$ cat src/rtl/mpi_eth_pkg.sv
// Shared definitions for the MPI-over-Ethernet receive path: parser states,
// header field positions and protocol constants.
package mpi_eth_pkg;

    typedef enum logic [2:0] {
        ST_H0   = 3'd0,
        ST_H1   = 3'd1,
        ST_H2   = 3'd2,
        ST_H3   = 3'd3,
        ST_META = 3'd4,
        ST_PAY  = 3'd5,
        ST_DROP = 3'd6
    } parser_state_t;

    localparam logic [47:0] MAC_ADDR_DEFAULT      = 48'hfa163e55ca02;
    localparam logic [15:0] ETHERTYPE_MPI_DEFAULT = 16'h7400;

    // Beat 0: destination MAC
    localparam int DST_MAC_LSB = 0;
    localparam int DST_MAC_W   = 48;
    // Beat 1: ethertype
    localparam int ETYPE_LSB   = 32;
    localparam int ETYPE_W     = 16;
    // Beat 3: MPI header
    localparam int DST_RANK_LSB = 0;
    localparam int DST_RANK_W   = 16;
    localparam int SRC_RANK_LSB = 16;
    localparam int SRC_RANK_W   = 8;
    localparam int OPCODE_LSB   = 24;
    localparam int OPCODE_W     = 8;
    localparam int SIZE_LSB     = 32;
    localparam int SIZE_W       = 32;

    localparam logic [7:0] OPCODE_SEND = 8'h01;
    localparam logic [7:0] OPCODE_DONE = 8'h02;

endpackage

$ cat src/rtl/sat_counter16.sv
// 16-bit event counter that sticks at all-ones instead of wrapping.
module sat_counter16 (
    input  logic        clk,
    input  logic        rst,
    input  logic        inc,
    output logic [15:0] count
);

    always_ff @(posedge clk or posedge rst) begin
        if (rst) begin
            count <= 16'h0000;
        end else if (inc && (count != 16'hffff)) begin
            count <= count + 16'h0001;
        end
    end

endmodule

$ cat src/rtl/mpi_eth_rx_parser.sv
// Strips the Ethernet/IP/MPI headers from an incoming frame stream, presents the
// MPI header as a sideband record and forwards the payload with zero latency.
module mpi_eth_rx_parser
    import mpi_eth_pkg::*;
#(
    parameter logic [47:0] MAC_ADDR_FPGA = MAC_ADDR_DEFAULT,
    parameter logic [15:0] ETHERTYPE_MPI = ETHERTYPE_MPI_DEFAULT
) (
    input  logic          clk,
    input  logic          rst,

    input  logic [63:0]   stream_in_DATA,
    input  logic [7:0]    stream_in_KEEP,
    input  logic          stream_in_LAST,
    input  logic          stream_in_VALID,
    output logic          stream_in_READY,

    output logic [63:0]   stream_out_DATA,
    output logic [7:0]    stream_out_KEEP,
    output logic          stream_out_LAST,
    output logic          stream_out_VALID,
    input  logic          stream_out_READY,

    output logic [15:0]   meta_dst_rank,
    output logic [7:0]    meta_src_rank,
    output logic [7:0]    meta_opcode,
    output logic [31:0]   meta_size,
    output logic          meta_empty,
    output logic          meta_valid,
    input  logic          meta_ready,

    output logic [15:0]   cnt_ok,
    output logic [15:0]   cnt_drop,
    output logic [15:0]   cnt_short,

    output parser_state_t fsm_state
);

    // Handshake rule on every port: a beat or record moves on a rising clk edge
    // where VALID and READY are both high; the producer holds its outputs until then.

    parser_state_t state;
    logic          mac_ok;
    logic          in_fire;
    logic          meta_fire;
    logic          hdr_bad;
    logic          ok_inc;
    logic          drop_inc;
    logic          short_inc;

    assign fsm_state = state;

    always_comb begin
        stream_in_READY = 1'b1;
        case (state)
            ST_META: stream_in_READY = 1'b0;
            ST_PAY:  stream_in_READY = stream_out_READY;
            default: stream_in_READY = 1'b1;
        endcase
    end

    assign in_fire   = stream_in_VALID && stream_in_READY;
    assign meta_fire = meta_valid && meta_ready;
    assign hdr_bad   = !mac_ok ||
                       (stream_in_DATA[ETYPE_LSB +: ETYPE_W] != ETHERTYPE_MPI);

    // Payload passes straight through; only VALID is gated by the parser state.
    assign stream_out_DATA  = stream_in_DATA;
    assign stream_out_KEEP  = stream_in_KEEP;
    assign stream_out_LAST  = stream_in_LAST;
    assign stream_out_VALID = (state == ST_PAY) && stream_in_VALID;

    assign ok_inc = ((state == ST_META) && meta_fire && meta_empty) ||
                    ((state == ST_PAY) && in_fire && stream_in_LAST);

    assign drop_inc = in_fire && stream_in_LAST &&
                      ((state == ST_DROP) || ((state == ST_H1) && hdr_bad));

    assign short_inc = in_fire && stream_in_LAST &&
                       ((state == ST_H0) || (state == ST_H2) ||
                        ((state == ST_H1) && !hdr_bad));

    always_ff @(posedge clk or posedge rst) begin
        if (rst) begin
            state         <= ST_H0;
            mac_ok        <= 1'b0;
            meta_dst_rank <= '0;
            meta_src_rank <= '0;
            meta_opcode   <= '0;
            meta_size     <= '0;
            meta_empty    <= 1'b0;
            meta_valid    <= 1'b0;
        end else begin
            case (state)
                ST_H0: begin
                    if (in_fire) begin
                        mac_ok <= (stream_in_DATA[DST_MAC_LSB +: DST_MAC_W] == MAC_ADDR_FPGA);
                        if (!stream_in_LAST) state <= ST_H1;
                    end
                end
                ST_H1: begin
                    if (in_fire) begin
                        if (stream_in_LAST)  state <= ST_H0;
                        else if (hdr_bad)    state <= ST_DROP;
                        else                 state <= ST_H2;
                    end
                end
                ST_H2: begin
                    if (in_fire) state <= stream_in_LAST ? ST_H0 : ST_H3;
                end
                ST_H3: begin
                    if (in_fire) begin
                        meta_dst_rank <= stream_in_DATA[DST_RANK_LSB +: DST_RANK_W];
                        meta_src_rank <= stream_in_DATA[SRC_RANK_LSB +: SRC_RANK_W];
                        meta_opcode   <= stream_in_DATA[OPCODE_LSB +: OPCODE_W];
                        meta_size     <= stream_in_DATA[SIZE_LSB +: SIZE_W];
                        meta_empty    <= stream_in_LAST;
                        meta_valid    <= 1'b1;
                        state         <= ST_META;
                    end
                end
                ST_META: begin
                    if (meta_fire) begin
                        meta_valid <= 1'b0;
                        state      <= meta_empty ? ST_H0 : ST_PAY;
                    end
                end
                ST_PAY: begin
                    if (in_fire && stream_in_LAST) state <= ST_H0;
                end
                ST_DROP: begin
                    if (in_fire && stream_in_LAST) state <= ST_H0;
                end
                default: state <= ST_H0;
            endcase
        end
    end

    sat_counter16 u_cnt_ok (
        .clk   (clk),
        .rst   (rst),
        .inc   (ok_inc),
        .count (cnt_ok)
    );

    sat_counter16 u_cnt_drop (
        .clk   (clk),
        .rst   (rst),
        .inc   (drop_inc),
        .count (cnt_drop)
    );

    sat_counter16 u_cnt_short (
        .clk   (clk),
        .rst   (rst),
        .inc   (short_inc),
        .count (cnt_short)
    );

endmodule

$ cat config.mk
export PLATFORM = asap7
export DESIGN_NAME = mpi_eth_rx_parser
export DESIGN_NICKNAME = d
export VERILOG_FILES = /design/src/rtl/mpi_eth_pkg.sv /design/src/rtl/sat_counter16.sv /design/src/rtl/mpi_eth_rx_parser.sv
export SDC_FILE = /design/constraint.sdc
export NUM_CORES = 1
export LEC_CHECK = 0
export BUFFER_PORTS_ARGS = -buffer_cell BUFx2_ASAP7_75t_R
export CELL_PAD_IN_SITES_DETAIL_PLACEMENT = 0
export CELL_PAD_IN_SITES_GLOBAL_PLACEMENT = 2
export CORE_MARGIN = 0.5
export CORE_UTILIZATION = 34
export CORNER = TC
export DETAILED_ROUTE_END_ITERATION = 10
export GPL_TIMING_DRIVEN = 0
export PLACE_DENSITY_LB_ADDON = 0.12
export SYNTH_ARGS = -nofsm -noshare
export SYNTH_HDL_FRONTEND = slang
export SYNTH_SLANG_ARGS = --single-unit
$ cat constraint.sdc
# times in ps, capacitances in fF
create_clock -name clk -period 652 [get_ports clk]
set_input_delay 195.6 -clock clk [delete_from_list [all_inputs] [get_ports clk]]
set_output_delay 195.6 -clock clk [all_outputs]
set_load 1 [all_outputs]
# ---- Word-level counts from Yosys, hierarchy flattened
# Index checks and enable logic that the tools add are counted.
dict set report word_totals {
  inputBits 78
  elab_cells 77
  output_inout_bits 192
  register_bits 118
}
dict set report classes {
  n_eq_ne 18
  reduce_logical 29
  mux 16
  addsub 3
}
# operator count
set ops {}
lappend ops {{adder 16 x 1 -> 16 bit, second input constant} 3}
lappend ops {{equality test 48 bit, second input constant} 1}
lappend ops {{inequality test 16 bit, second input constant} 3}
lappend ops {{2-to-1 mux 3 bit} 10}
lappend ops {{one-hot mux 3 bit (6 select lines)} 1}
lappend ops {{inequality test 16 x 15 -> 1 bit, second input constant} 1}
lappend ops {{logical AND 1 bit} 15}
lappend ops {{inequality test 2 bit, second input constant} 6}
lappend ops {{equality test 3 bit, second input constant} 3}
lappend ops {{AND reduction 7 bit} 1}
lappend ops {{equality test 3 x 2 -> 1 bit, second input constant} 2}
lappend ops {{logical OR 1 bit} 5}
lappend ops {{one-hot mux 1 bit (2 select lines)} 2}
lappend ops {{AND reduction 2 bit} 2}
lappend ops {{equality test 3 x 1 -> 1 bit, second input constant} 1}
lappend ops {{logical NOT 3 bit} 1}
lappend ops {{AND reduction 3 bit} 1}
lappend ops {{logical NOT 1 bit} 2}
lappend ops {{2-to-1 mux 1 bit} 2}
lappend ops {{2-to-1 mux 2 bit} 1}
lappend ops {{inequality test 2 x 1 -> 1 bit, second input constant} 1}
lappend ops {{nonzero test 2 bit} 1}
lappend ops {{OR reduction 2 bit} 1}

# ---- Longest topological paths before layout
# Gate-level depths: netlist (run 1).
dict set report logic_depth {
  depth_word 7
  depth_mapped 7
  depth_no_buf 5
}

# ---- By module
# Synthesis (run 1) repeated with hierarchy kept, for this count alone.
dict set report hier_totals {
  cells_unflattened 712
  area_unflattened_um2 95.382
}
# module cells_each seq_area_each_um2 instances area_per_inst_um2
set by_module_without_submodules {}
lappend by_module_without_submodules {mpi_eth_rx_parser 439 26.536 1 55.666}
lappend by_module_without_submodules {sat_counter16 91 6.065 3 13.239}

# ---- Worst setup path after synthesis (run 1)
# Ideal clock, no wire load.
dict set report synth_path {
  path_kind {input -> output}
  start {input port stream_in_VALID}
  end {output port stream_out_VALID}
  arrival_ps 249.4
  stages 2
  t_required_ps 456.4
  path_buffers 1
  slack_ps 207.0
  cell_sequence {BUFx4f AND4x1}
}
dict set report synth_via {
  elab_chain_len 1
}
# item line_no
set synth_lines {}
lappend synth_lines {{start: declaration} mpi_eth_rx_parser.sv:15} ;# input logic stream_in_VALID,
lappend synth_lines {{logical AND 1 bit} mpi_eth_rx_parser.sv:71} ;# assign stream_out_VALID = (state == ST_PAY) && stream_in_VALID;
lappend synth_lines {{end: declaration} mpi_eth_rx_parser.sv:21} ;# output logic stream_out_VALID,
# Every way passes these cells.

# ---- Worst setup path in the final report (run 1)
dict set report layout_path {
  start {input port stream_out_READY}
  end {output port stream_in_READY}
}
dict set report layout_via {
  elab_chain_len 1
}
# item line_no
set layout_lines {}
lappend layout_lines {{start: declaration} mpi_eth_rx_parser.sv:22} ;# input logic stream_out_READY,
lappend layout_lines {{one-hot mux 1 bit (2 select lines)} mpi_eth_rx_parser.sv:55} ;# case (state)
lappend layout_lines {{end: declaration} mpi_eth_rx_parser.sv:16} ;# output logic stream_in_READY,
# Every way passes these cells.

==> results of run 1 <==
## power by group
group | internal (mW) | leakage (nW) | switching (mW)
sequential | 0.332 | 22.1 | 0.0744
clock | 0.159 | 7.80 | 0.0903
combinational | 0.234 | 65.4 | 0.185
## kinds of logic (layout without fill, tap and decap cells)
kind of cell              Yosys count  in the layout  synth area share, %
AOI/OAI and AO/OA                  95             95                 10.6
xor gates and xnor gates           38             38                 6.58
other                               1            118               0.0454
DFF                               118            118                 46.4
and+or+nand+nor                   219            219                 22.3
buffers and inverters             243            535                 14.1
## per-layer routing
| metal | wire length, um | GRT usage [%] | vias to the layer above |
|---|---|---|---|
| M7 | 0 | 0 | - |
| M5 | 103 | 3.01 | 0 |
| M2 | 959 | 21.2 | 4106 |
| M4 | 197 | 3.67 | 166 |
| M6 | 0 | 0 | 0 |
| M1 | - | - | 2894 |
| M3 | 1050 | 16.3 | 459 |
## state kept, by name (all words and copies together), names as in the netlist
name,flops
mac_ok,1
u_cnt_drop.count,16
meta_opcode,8
meta_src_rank,8
meta_size,32
fsm_state,3
meta_empty,1
u_cnt_ok.count,16
meta_dst_rank,16
u_cnt_short.count,16
meta_valid,1
## per-stage QoR
step           std cells  power (mW)  area (sq um)  hold WS [ps]
2_1_floorplan        831       0.683           102          59.2
3_3_place_gp        1215       0.833           124          63.5
3_5_place_dp        1217       0.833           125          63.0
4_1_cts             1247        1.09           130          62.7
5_1_grt             1247        1.12           130          65.0
6_report            1247        1.08           130          61.9
## worst register-to-register path, stage delays in order (launching register included)
cell                     delay (ps)
DFFASRHQNx1_ASAP7_75t_R          77
BUFx2_ASAP7_75t_R                45
NAND2x1_ASAP7_75t_R              19
OR3x1_ASAP7_75t_R                40
BUFx2_ASAP7_75t_R                37
BUFx2_ASAP7_75t_R                46
NAND2x1_ASAP7_75t_R              21
OA21x2_ASAP7_75t_R               24
## worst paths after layout
path,to
max in group asynchronous,meta_size[12]
hold / removal,u_cnt_drop.count[15]
hold reg to reg,u_cnt_drop.count[15]
setup reg to reg,meta_opcode[1]
min in group asynchronous,u_cnt_ok.count[5]
setup / recovery,stream_in_READY
## layout make-up
cell class / count / share of cell area, %
inverter: 147 / 5.01
clock buffer: 26 / 3.85
timing repair buffer: 262 / 15.2
tap: 124 / 2.77
sequential: 118 / 34.3
clock inverter: 4 / 0.257
buffer: 96 / 5.47
multi-input combinational: 352 / 29.2
tie: 118 / 3.96
## layout by cell type, fill, tap and decap left out, types with 5 or more instances in the layout
cell type	netlist	layout
OA21x2_ASAP7_75t_R	68	68
AND4x1_ASAP7_75t_R	22	22
NOR2x1_ASAP7_75t_R	18	18
AO21x1_ASAP7_75t_R	7	7
OR4x1_ASAP7_75t_R	30	30
TIEHIx1_ASAP7_75t_R	1	118
AND3x1_ASAP7_75t_R	5	5
AOI21x1_ASAP7_75t_R	5	5
BUFx2_ASAP7_75t_R	93	354
AND2x2_ASAP7_75t_R	6	6
XNOR2x1_ASAP7_75t_R	17	17
OR2x2_ASAP7_75t_R	6	6
XNOR2x2_ASAP7_75t_R	21	21
OR5x1_ASAP7_75t_R	20	20
DFFASRHQNx1_ASAP7_75t_R	118	118
OR3x1_ASAP7_75t_R	23	23
INVx1_ASAP7_75t_R	143	142
NAND2x1_ASAP7_75t_R	73	73
AND5x1_ASAP7_75t_R	9	9
BUFx10_ASAP7_75t_R	0	22
==> flow_metrics.py, run 1 <==
metrics = {
    "final_layout": {
        "n_antenna_cell": 0,
        "post-route-util_pct": 46.4,
        "synthToLayoutAreaGrowth_pct": 35.2,
        "layout.nets": 1190,
        "multi_input_comb_area_sq_um": 38.0,
        "post_route_cells_drive_above_1_share_pct": 45.1,
        "nFillCells": 1680,
        "ff_latch_area_sq_um": 44.7,
    },
    "hold_path": {
        "worst_hold_stages": 1,
        "worst_hold_path_type": "flip-flop to flip-flop",
        "timing.hold.worst.start": "u_cnt_drop.count[15]",
    },
    "worst_setup_path": {
        "crit_cells": 5,
        "cp_data_required_time_ps": 456,
        "timing.critical_path.buf_inv": 4,
        "timing.critical_path.max_delay_family": "buffers and inverters",
        "critical_path.slowest_cell": "OA211x2_ASAP7_75t_R",
        "r2r_slack_ps": 324,
        "cp-startpoint": "stream_out_READY",
        "timing.critical_path.from_type": "primary input",
        "sort_of_element_at_the_end_of_the_critical_path": "primary output",
        "critical_path.max_stage_delay_ps": 37,
        "crit-reg2reg-launch": "fsm_state[2]",
        "timing.reg2reg.worst_path_depth": 7,
        "crit_chain": "BUFx2 > INVx1 > OA211x2 > INVx1 > BUFx2",
        "worstSetupPathType": "primary input to primary output",
        "worst-path-max-fanout": 4,
        "worstPathArrival_ps": 288,
    },
    "timing": {
        "worst_slew_pin_slew_ps": 89.4,
        "layout_min_cycle_time_ps": 484,
        "setup_repair_after_global_routing_missed_its_margin": "false",
        "final.setup.tns_ps": 0,
        "final_min_period_over_clock_period_pct": 74.2,
        "final.setup.worst_slack_ps": 168,
        "timing.final.setup_violations": 0,
        "max_freq_ghz": 2.07,
        "fin_worst_skew_ps": 5.58,
        "final-max-slew-violation-count": 0,
        "max_slew_margin_pct": 72.1,
        "hold_violations": 0,
    },
    "grt": {
        "grt_max_degree": 47,
        "via_count_of_the_first_global_routing_pass": 7273,
        "track_usage_pct": 8.91,
        "grt_pass1_wl_um": 3620,
        "globalRoute.totalOverflow": 0,
    },
    "clock_tree": {
        "cts-root-to-sink-buffers": 2,
        "post_cts_resize_count": 0,
        "postCtsSetupRepairBufs": 0,
        "cts.htree.levels": 4,
        "cts.root.buffer_cell": "BUFx4_ASAP7_75t_R",
        "cts-buffers-inserted": 17,
        "clk_pin_slew_ps": 16,
        "clkLatencyLatePin_ps": 84,
        "cts_hold_buffers": 0,
        "numClockSinks": 118,
        "clock_tree_from_tritoncts": "built",
    },
    "drt": {
        "dr_total_vias": 7625,
        "route.antenna.remaining_nets": 0,
        "post-route-drc-count": 0,
        "initialDrtViolationCount": 112,
        "dr.pass1.iters": 4,
        "via_to_cell_ratio": 6.11,
        "routed_wire_length_um": 2310,
        "detail_route.wl_per_cell_um": 1.85,
    },
    "die": {
        "die_height_um": 17.8,
        "start_util_pct": 34.3,
        "boundaryPins": 270,
        "rows": 62,
        "die_w_um": 17.8,
        "die-area_sq_um": 318,
        "core_sq_um": 281,
    },
    "yosys": {
        "synthCells": 714,
        "combined_area_of_all_synthesized_cells_sq_um": 96.4,
        "ff_latch_count_synth": 118,
        "number_of_library_cell_types_mapped_by_synthesis": 37,
        "synth-async-reset-ratio_pct": 100,
        "ys_top_cells_by_count": "INVx1_ASAP7_75t_R, DFFASRHQNx1_ASAP7_75t_R, BUFx2_ASAP7_75t_R",
        "seq_total_area_yosys_pct": 46.4,
        "ys_top_cells_by_area": "DFFASRHQNx1_ASAP7_75t_R, OA21x2_ASAP7_75t_R, BUFx2_ASAP7_75t_R, NAND2x1_ASAP7_75t_R, INVx1_ASAP7_75t_R",
        "synth_top_area_share_pct": 46.4,
        "post_synth.cell_area_avg_sq_um": 0.135,
        "synth_ff_type": "DFFASRHQNx1_ASAP7_75t_R",
        "netlist.top_cell.by_area": "DFFASRHQNx1_ASAP7_75t_R",
        "yosysWarnings": 1,
        "synthMostInstantiatedCell": "INVx1_ASAP7_75t_R",
    },
    "power_and_ir_drop": {
        "pwr_density_cell_mw_per_mm2": 8250,
        "leakage_nw": 95.3,
        "ir_drop_mv": 1.95,
    },
    "placement": {
        "routabilityCongestion": 0.544,
        "io_buffer_count": 260,
        "dp_slack_ps": 168,
        "dp.final_hpwl_um": 1790,
    },
    "status": {
        "status": "finished clean",
    },
    "job": {
        "cap_viol_max_count": 0,
    },
}
No activity file was read; power rests on OpenSTA's default activity.
==> run 2, diff against run 1 <==
Settings changed: CORE_UTILIZATION 34 to 29.
Clock period 652 ps to 420 ps, I/O delays scaled along.
==> flow_metrics.py, run 2 (synthesized netlist as in run 1, its figures left out) <==
metrics = {
    "status": {
        "status": "finished clean",
    },
    "grt": {
        "globalRoute.totalOverflow": 0,
        "via_count_of_the_first_global_routing_pass": 7215,
        "grt_pass1_wl_um": 3740,
        "grt_max_degree": 45,
        "track_usage_pct": 8.10,
    },
    "drt": {
        "dr.pass1.iters": 4,
        "route.antenna.remaining_nets": 0,
        "dr_total_vias": 7685,
        "via_to_cell_ratio": 6.10,
        "detail_route.wl_per_cell_um": 1.93,
        "post-route-drc-count": 0,
        "initialDrtViolationCount": 86,
        "routed_wire_length_um": 2440,
    },
    "timing": {
        "max_slew_margin_pct": 66.3,
        "fin_worst_skew_ps": 5.88,
        "final-max-slew-violation-count": 0,
        "final.setup.tns_ps": 0,
        "final_min_period_over_clock_period_pct": 96.8,
        "worst_slew_pin_slew_ps": 108,
        "layout_min_cycle_time_ps": 407,
        "max_freq_ghz": 2.46,
        "timing.final.setup_violations": 0,
        "setup_repair_after_global_routing_missed_its_margin": "false",
        "hold_violations": 0,
        "hold-worst-slack_ps": 62.3,
    },
    "final_layout": {
        "layout.nets": 1192,
        "layout_commonest_cell": "BUFx2_ASAP7_75t_R",
        "largest_register_ffs": 32,
        "post_route_cells_drive_above_1_share_pct": 45.2,
        "layout.cells.most_common_list": "BUFx2_ASAP7_75t_R, INVx1_ASAP7_75t_R, DFFASRHQNx1_ASAP7_75t_R, TIEHIx1_ASAP7_75t_R, NAND2x1_ASAP7_75t_R",
        "n_antenna_cell": 0,
        "synthToLayoutAreaGrowth_pct": 35.7,
        "top_register": "meta_size",
    },
    "die": {
        "start_util_pct": 29.4,
        "die-area_sq_um": 370,
        "boundaryPins": 270,
        "die_height_um": 19.2,
        "die_w_um": 19.2,
        "rows": 67,
        "core_sq_um": 328,
    },
    "clock_tree": {
        "clk_pin_slew_ps": 15,
        "cts-buffers-inserted": 17,
        "cts-root-to-sink-buffers": 2,
        "clock_tree_from_tritoncts": "built",
        "post_cts_resize_count": 0,
        "numClockSinks": 118,
        "cts_hold_buffers": 0,
        "cts.htree.levels": 4,
        "cts.root.buffer_cell": "BUFx4_ASAP7_75t_R",
        "clkLatencyLatePin_ps": 84,
    },
    "power_and_ir_drop": {
        "ir_drop_mv": 2.53,
        "pwr_density_cell_mw_per_mm2": 12800,
        "leakage_nw": 95.4,
    },
    "worst_setup_path": {
        "sort_of_element_at_the_end_of_the_critical_path": "primary output",
        "worst-path-max-fanout": 10,
        "cp_data_required_time_ps": 294,
        "worstSetupPathType": "flip-flop to primary output",
        "timing.critical_path.from_type": "flip-flop",
        "worstPathArrival_ps": 281,
    },
    "placement": {
        "dp.final_hpwl_um": 1880,
        "routabilityCongestion": 0.541,
        "io_buffer_count": 260,
    },
    "hold_path": {
        "worst_hold_path_type": "flip-flop to flip-flop",
    },
    "job": {
        "cap_viol_max_count": 0,
    },
}
[run 2: cell count changes in the layout (fill, tap and decap cells not counted)]
cell / delta
BUFx2_ASAP7_75t_R: +2
BUFx3_ASAP7_75t_R: +2
BUFx8_ASAP7_75t_R: -1
[run 2: path summary, 6_finish.rpt]
| kind | endpoint | cells past startpoint | slack (ps) | startpoint |
|---|---|---|---|---|
| worst min-delay path | u_cnt_ok.count[11] | 1 | 62 | u_cnt_ok.count[11] |
| worst min register to register | u_cnt_ok.count[11] | 1 | 62 | u_cnt_ok.count[11] |
| worst max-delay path | stream_in_READY | 5 | 13 | fsm_state[2] |
| max in group asynchronous | meta_size[7] | 4 | 221 | rst |
| min in group asynchronous | u_cnt_ok.count[5] | 2 | 65 | rst |
| worst max register to register | meta_size[17] | 7 | 86 | fsm_state[2] |
[run 2: final cells by class]
type	instances	area, sq um
clock inverter	4	0.335
tap	134	3.91
sequential	118	44.7
clock buffer	27	4.99
timing repair buffer	264	20.0
buffer	96	7.13
fill	1832	197
tie	118	5.16
inverter	147	6.53
multi-input combinational	352	38.0
[run 2: metrics by stage]
step / utilization (%) / instance area (sq um) / setup WS [ps] / std cells / total power [mW]
detailed placement: 38.2 / 125 / 43.2 / 1227 / 1.30
global route: 39.8 / 131 / 1.23 / 1260 / 1.74
CTS: 39.8 / 131 / 5.55 / 1258 / 1.69
finish: 39.8 / 131 / 13.4 / 1260 / 1.67
global placement: 37.9 / 124 / 45.0 / 1225 / 1.30
floorplan: - / 102 / 79.2 / 831 / 1.06
[run 2: what timing repair did]
item                                    CTS  global route
setup buffers                             0             2
endpoints found under the setup margin    0             1
hold endpoints to repair                  0             0
[run 2: per-layer routing]
metal	track usage (%)	up-vias	part of all wire (%)	wire length [um]
M6	0	0	0	0
M3	15.3	469	46	1120
M5	2.36	0	4.0	98
M2	18.9	4151	41	1000
M4	3.40	164	8.7	213
M7	0	-	0	0
M1	-	2901	-	-
[run 2: worst max-delay path, stage by stage (launching register included)]
cell	delay, ps
DFFASRHQNx1_ASAP7_75t_R	78
INVx2_ASAP7_75t_R	15
BUFx4f_ASAP7_75t_R	26
OA211x2_ASAP7_75t_R	45
INVx1_ASAP7_75t_R	11
BUFx2_ASAP7_75t_R	19
[run 2: power breakdown]
| part | switching (mW) | leakage, nW | total, mW | internal, mW |
|---|---|---|---|---|
| clock network | 0.141 | 7.70 | 0.386 | 0.244 |
| logic | 0.290 | 65.7 | 0.656 | 0.366 |
| registers | 0.116 | 22.1 | 0.631 | 0.515 |
==> run 3, diff against run 2 <==
Settings changed: ABC_AREA set to 1, CORE_UTILIZATION 29 to 30.
==> flow_metrics.py, run 3 <==
metrics = {
    "final_layout": {
        "post_route_cell_area_sq_um": 139,
        "layout.cells.non_filler": 1321,
        "post_route_cells_drive_above_1_share_pct": 40.3,
        "synthToLayoutAreaGrowth_pct": 33.0,
        "layout.nets": 1252,
        "ff_latch_area_sq_um": 44.7,
        "largest_register_ffs": 32,
        "multi_input_comb_area_sq_um": 46.0,
        "layout.cells.most_common_list": "BUFx2_ASAP7_75t_R, INVx1_ASAP7_75t_R, NOR2x1_ASAP7_75t_R, DFFASRHQNx1_ASAP7_75t_R, TIEHIx1_ASAP7_75t_R",
        "n_antenna_cell": 0,
        "layout_commonest_cell": "BUFx2_ASAP7_75t_R",
        "nFillCells": 1879,
        "top_register": "meta_size",
    },
    "worst_setup_path": {
        "worstPathArrival_ps": 249,
        "critical_path.slowest_cell": "DFFASRHQNx1_ASAP7_75t_R",
        "critical_path.max_stage_delay_ps": 84,
        "worstSetupPathType": "flip-flop to primary output",
        "cp_data_required_time_ps": 294,
        "sort_of_element_at_the_end_of_the_critical_path": "primary output",
        "timing.critical_path.from_type": "flip-flop",
        "crit_chain": "INVx5 > NOR2x2 > AND3x1 > BUFx2",
        "r2r_slack_ps": 88,
        "timing.reg2reg.worst_path_depth": 9,
        "worst-path-max-fanout": 5,
        "crit-reg2reg-launch": "fsm_state[0]",
        "timing.rr.end": "u_cnt_drop.count[13]",
        "timing.critical_path.buf_inv": 2,
        "timing.critical_path.max_delay_family": "flip-flops",
    },
    "clock_tree": {
        "clk_pin_slew_ps": 14,
        "clock_tree_from_tritoncts": "built",
        "post_cts_resize_count": 0,
        "cts_hold_buffers": 0,
        "cts.root.buffer_cell": "BUFx4_ASAP7_75t_R",
        "clkLatencyLatePin_ps": 85,
        "cts-root-to-sink-buffers": 2,
        "cts.htree.levels": 4,
        "cts-buffers-inserted": 17,
        "postCtsSetupRepairBufs": 0,
        "numClockSinks": 118,
    },
    "yosys": {
        "combined_area_of_all_synthesized_cells_sq_um": 105,
        "synth-async-reset-ratio_pct": 100,
        "post_synth.cell_area_avg_sq_um": 0.135,
        "ys_top_cells_by_count": "INVx1_ASAP7_75t_R, DFFASRHQNx1_ASAP7_75t_R, NOR2x1_ASAP7_75t_R",
        "synthCells": 775,
        "netlist.top_cell.by_area": "DFFASRHQNx1_ASAP7_75t_R",
        "synth_ff_type": "DFFASRHQNx1_ASAP7_75t_R",
        "seq_total_area_yosys_pct": 42.8,
        "synthMostInstantiatedCell": "INVx1_ASAP7_75t_R",
        "number_of_library_cell_types_mapped_by_synthesis": 32,
        "ys_top_cells_by_area": "DFFASRHQNx1_ASAP7_75t_R, NOR2x1_ASAP7_75t_R, OAI21x1_ASAP7_75t_R, AO21x1_ASAP7_75t_R, BUFx2_ASAP7_75t_R",
        "yosysWarnings": 1,
        "ff_latch_count_synth": 118,
        "synth_top_area_share_pct": 42.8,
    },
    "timing": {
        "timing.final.setup_violations": 0,
        "worst_slew_pin_slew_ps": 79.2,
        "fin_worst_skew_ps": 4.94,
        "max_slew_margin_pct": 75.2,
        "setup_repair_after_global_routing_missed_its_margin": "false",
        "hold_violations": 0,
        "final_min_period_over_clock_period_pct": 89.3,
        "final.setup.tns_ps": 0,
        "max_freq_ghz": 2.67,
        "hold-worst-slack_ps": 54.0,
        "layout_min_cycle_time_ps": 375,
        "final.setup.worst_slack_ps": 44.9,
        "final-max-slew-violation-count": 0,
    },
    "drt": {
        "route.antenna.remaining_nets": 0,
        "via_to_cell_ratio": 5.88,
        "detail_route.wl_per_cell_um": 1.96,
        "dr_total_vias": 7764,
        "routed_wire_length_um": 2590,
        "dr.pass1.iters": 4,
        "post-route-drc-count": 0,
        "initialDrtViolationCount": 113,
    },
    "die": {
        "die_height_um": 19.7,
        "die_w_um": 19.7,
        "die-area_sq_um": 387,
        "core_sq_um": 341,
        "start_util_pct": 30.7,
        "rows": 68,
        "boundaryPins": 270,
    },
    "grt": {
        "grt_max_degree": 51,
        "grt_pass1_wl_um": 3920,
        "track_usage_pct": 8.21,
        "globalRoute.totalOverflow": 0,
        "via_count_of_the_first_global_routing_pass": 7458,
    },
    "placement": {
        "dp_slack_ps": 19.8,
        "routabilityCongestion": 0.546,
        "dp_cells": 1291,
        "postPlaceCellArea_sq_um": 134,
        "dp.final_hpwl_um": 2040,
        "io_buffer_count": 261,
    },
    "power_and_ir_drop": {
        "ir_drop_mv": 3.09,
        "leakage_nw": 102,
        "pwr_density_cell_mw_per_mm2": 12400,
    },
    "job": {
        "cap_viol_max_count": 0,
    },
    "status": {
        "status": "finished clean",
    },
    "hold_path": {
        "worst_hold_path_type": "primary input to asynchronous set/reset pin",
    },
}
[run 3: layout make-up]
class	instances	share of cell area (%)
buffer	96	5.47
timing repair buffer	263	14.3
sequential	118	32.2
clock inverter	3	0.189
multi-input combinational	426	33.1
tap	136	2.85
clock buffer	27	3.77
tie	118	3.71
inverter	134	4.44
[run 3: metal layers]
metal | wire length [um] | track usage, % | vias to the layer above
M7 | 0 | 0 | -
M6 | 0 | 0 | 0
M5 | 129 | 3.01 | 4
M4 | 207 | 3.47 | 164
M3 | 1160 | 15.4 | 401
M2 | 1090 | 18.7 | 4192
M1 | - | - | 3003
[run 3: cell families after synthesis]
logic type      share of synthesized area (%)
compound gates                           15.3
xor+xnor                                 4.91
buf+inv                                  13.1
flops                                    42.8
other cells                            0.0418
simple gates                             23.9
[run 3: how the worst max path moves through the flow]
stage | startpoint | end | depth (start not counted)
4_1_cts | fsm_state[1] | stream_out_VALID | 4
6_report | fsm_state[1] | stream_out_VALID | 4
2_1_floorplan | stream_in_DATA[44] | u_cnt_short.count[4] | 9
3_5_place_dp | stream_in_DATA[44] | u_cnt_short.count[2] | 10
3_3_place_gp | stream_in_DATA[44] | u_cnt_short.count[3] | 10
5_1_grt | fsm_state[1] | stream_out_VALID | 4
[run 3: metrics by stage]
step / utilization (%) / power (mW)
2_1_floorplan: - / 1.09
3_3_place_gp: 38.9 / 1.33
3_5_place_dp: 39.2 / 1.34
4_1_cts: 40.8 / 1.74
5_1_grt: 40.8 / 1.80
6_report: 40.8 / 1.72
[run 3: worst reg2reg max path, delay by kind of cell (launching register included)]
family                 cells  stage delay (ps)
AND/OR/NAND/NOR            2               63
flip-flops                 1               84
buffers and inverters      4              105
AO/OA/AOI/OAI              3               58
[run 3: power by group]
group | total, mW | internal [mW] | switching [mW]
registers | 0.603 | 0.488 | 0.115
clock network | 0.402 | 0.259 | 0.143
logic | 0.717 | 0.364 | 0.353
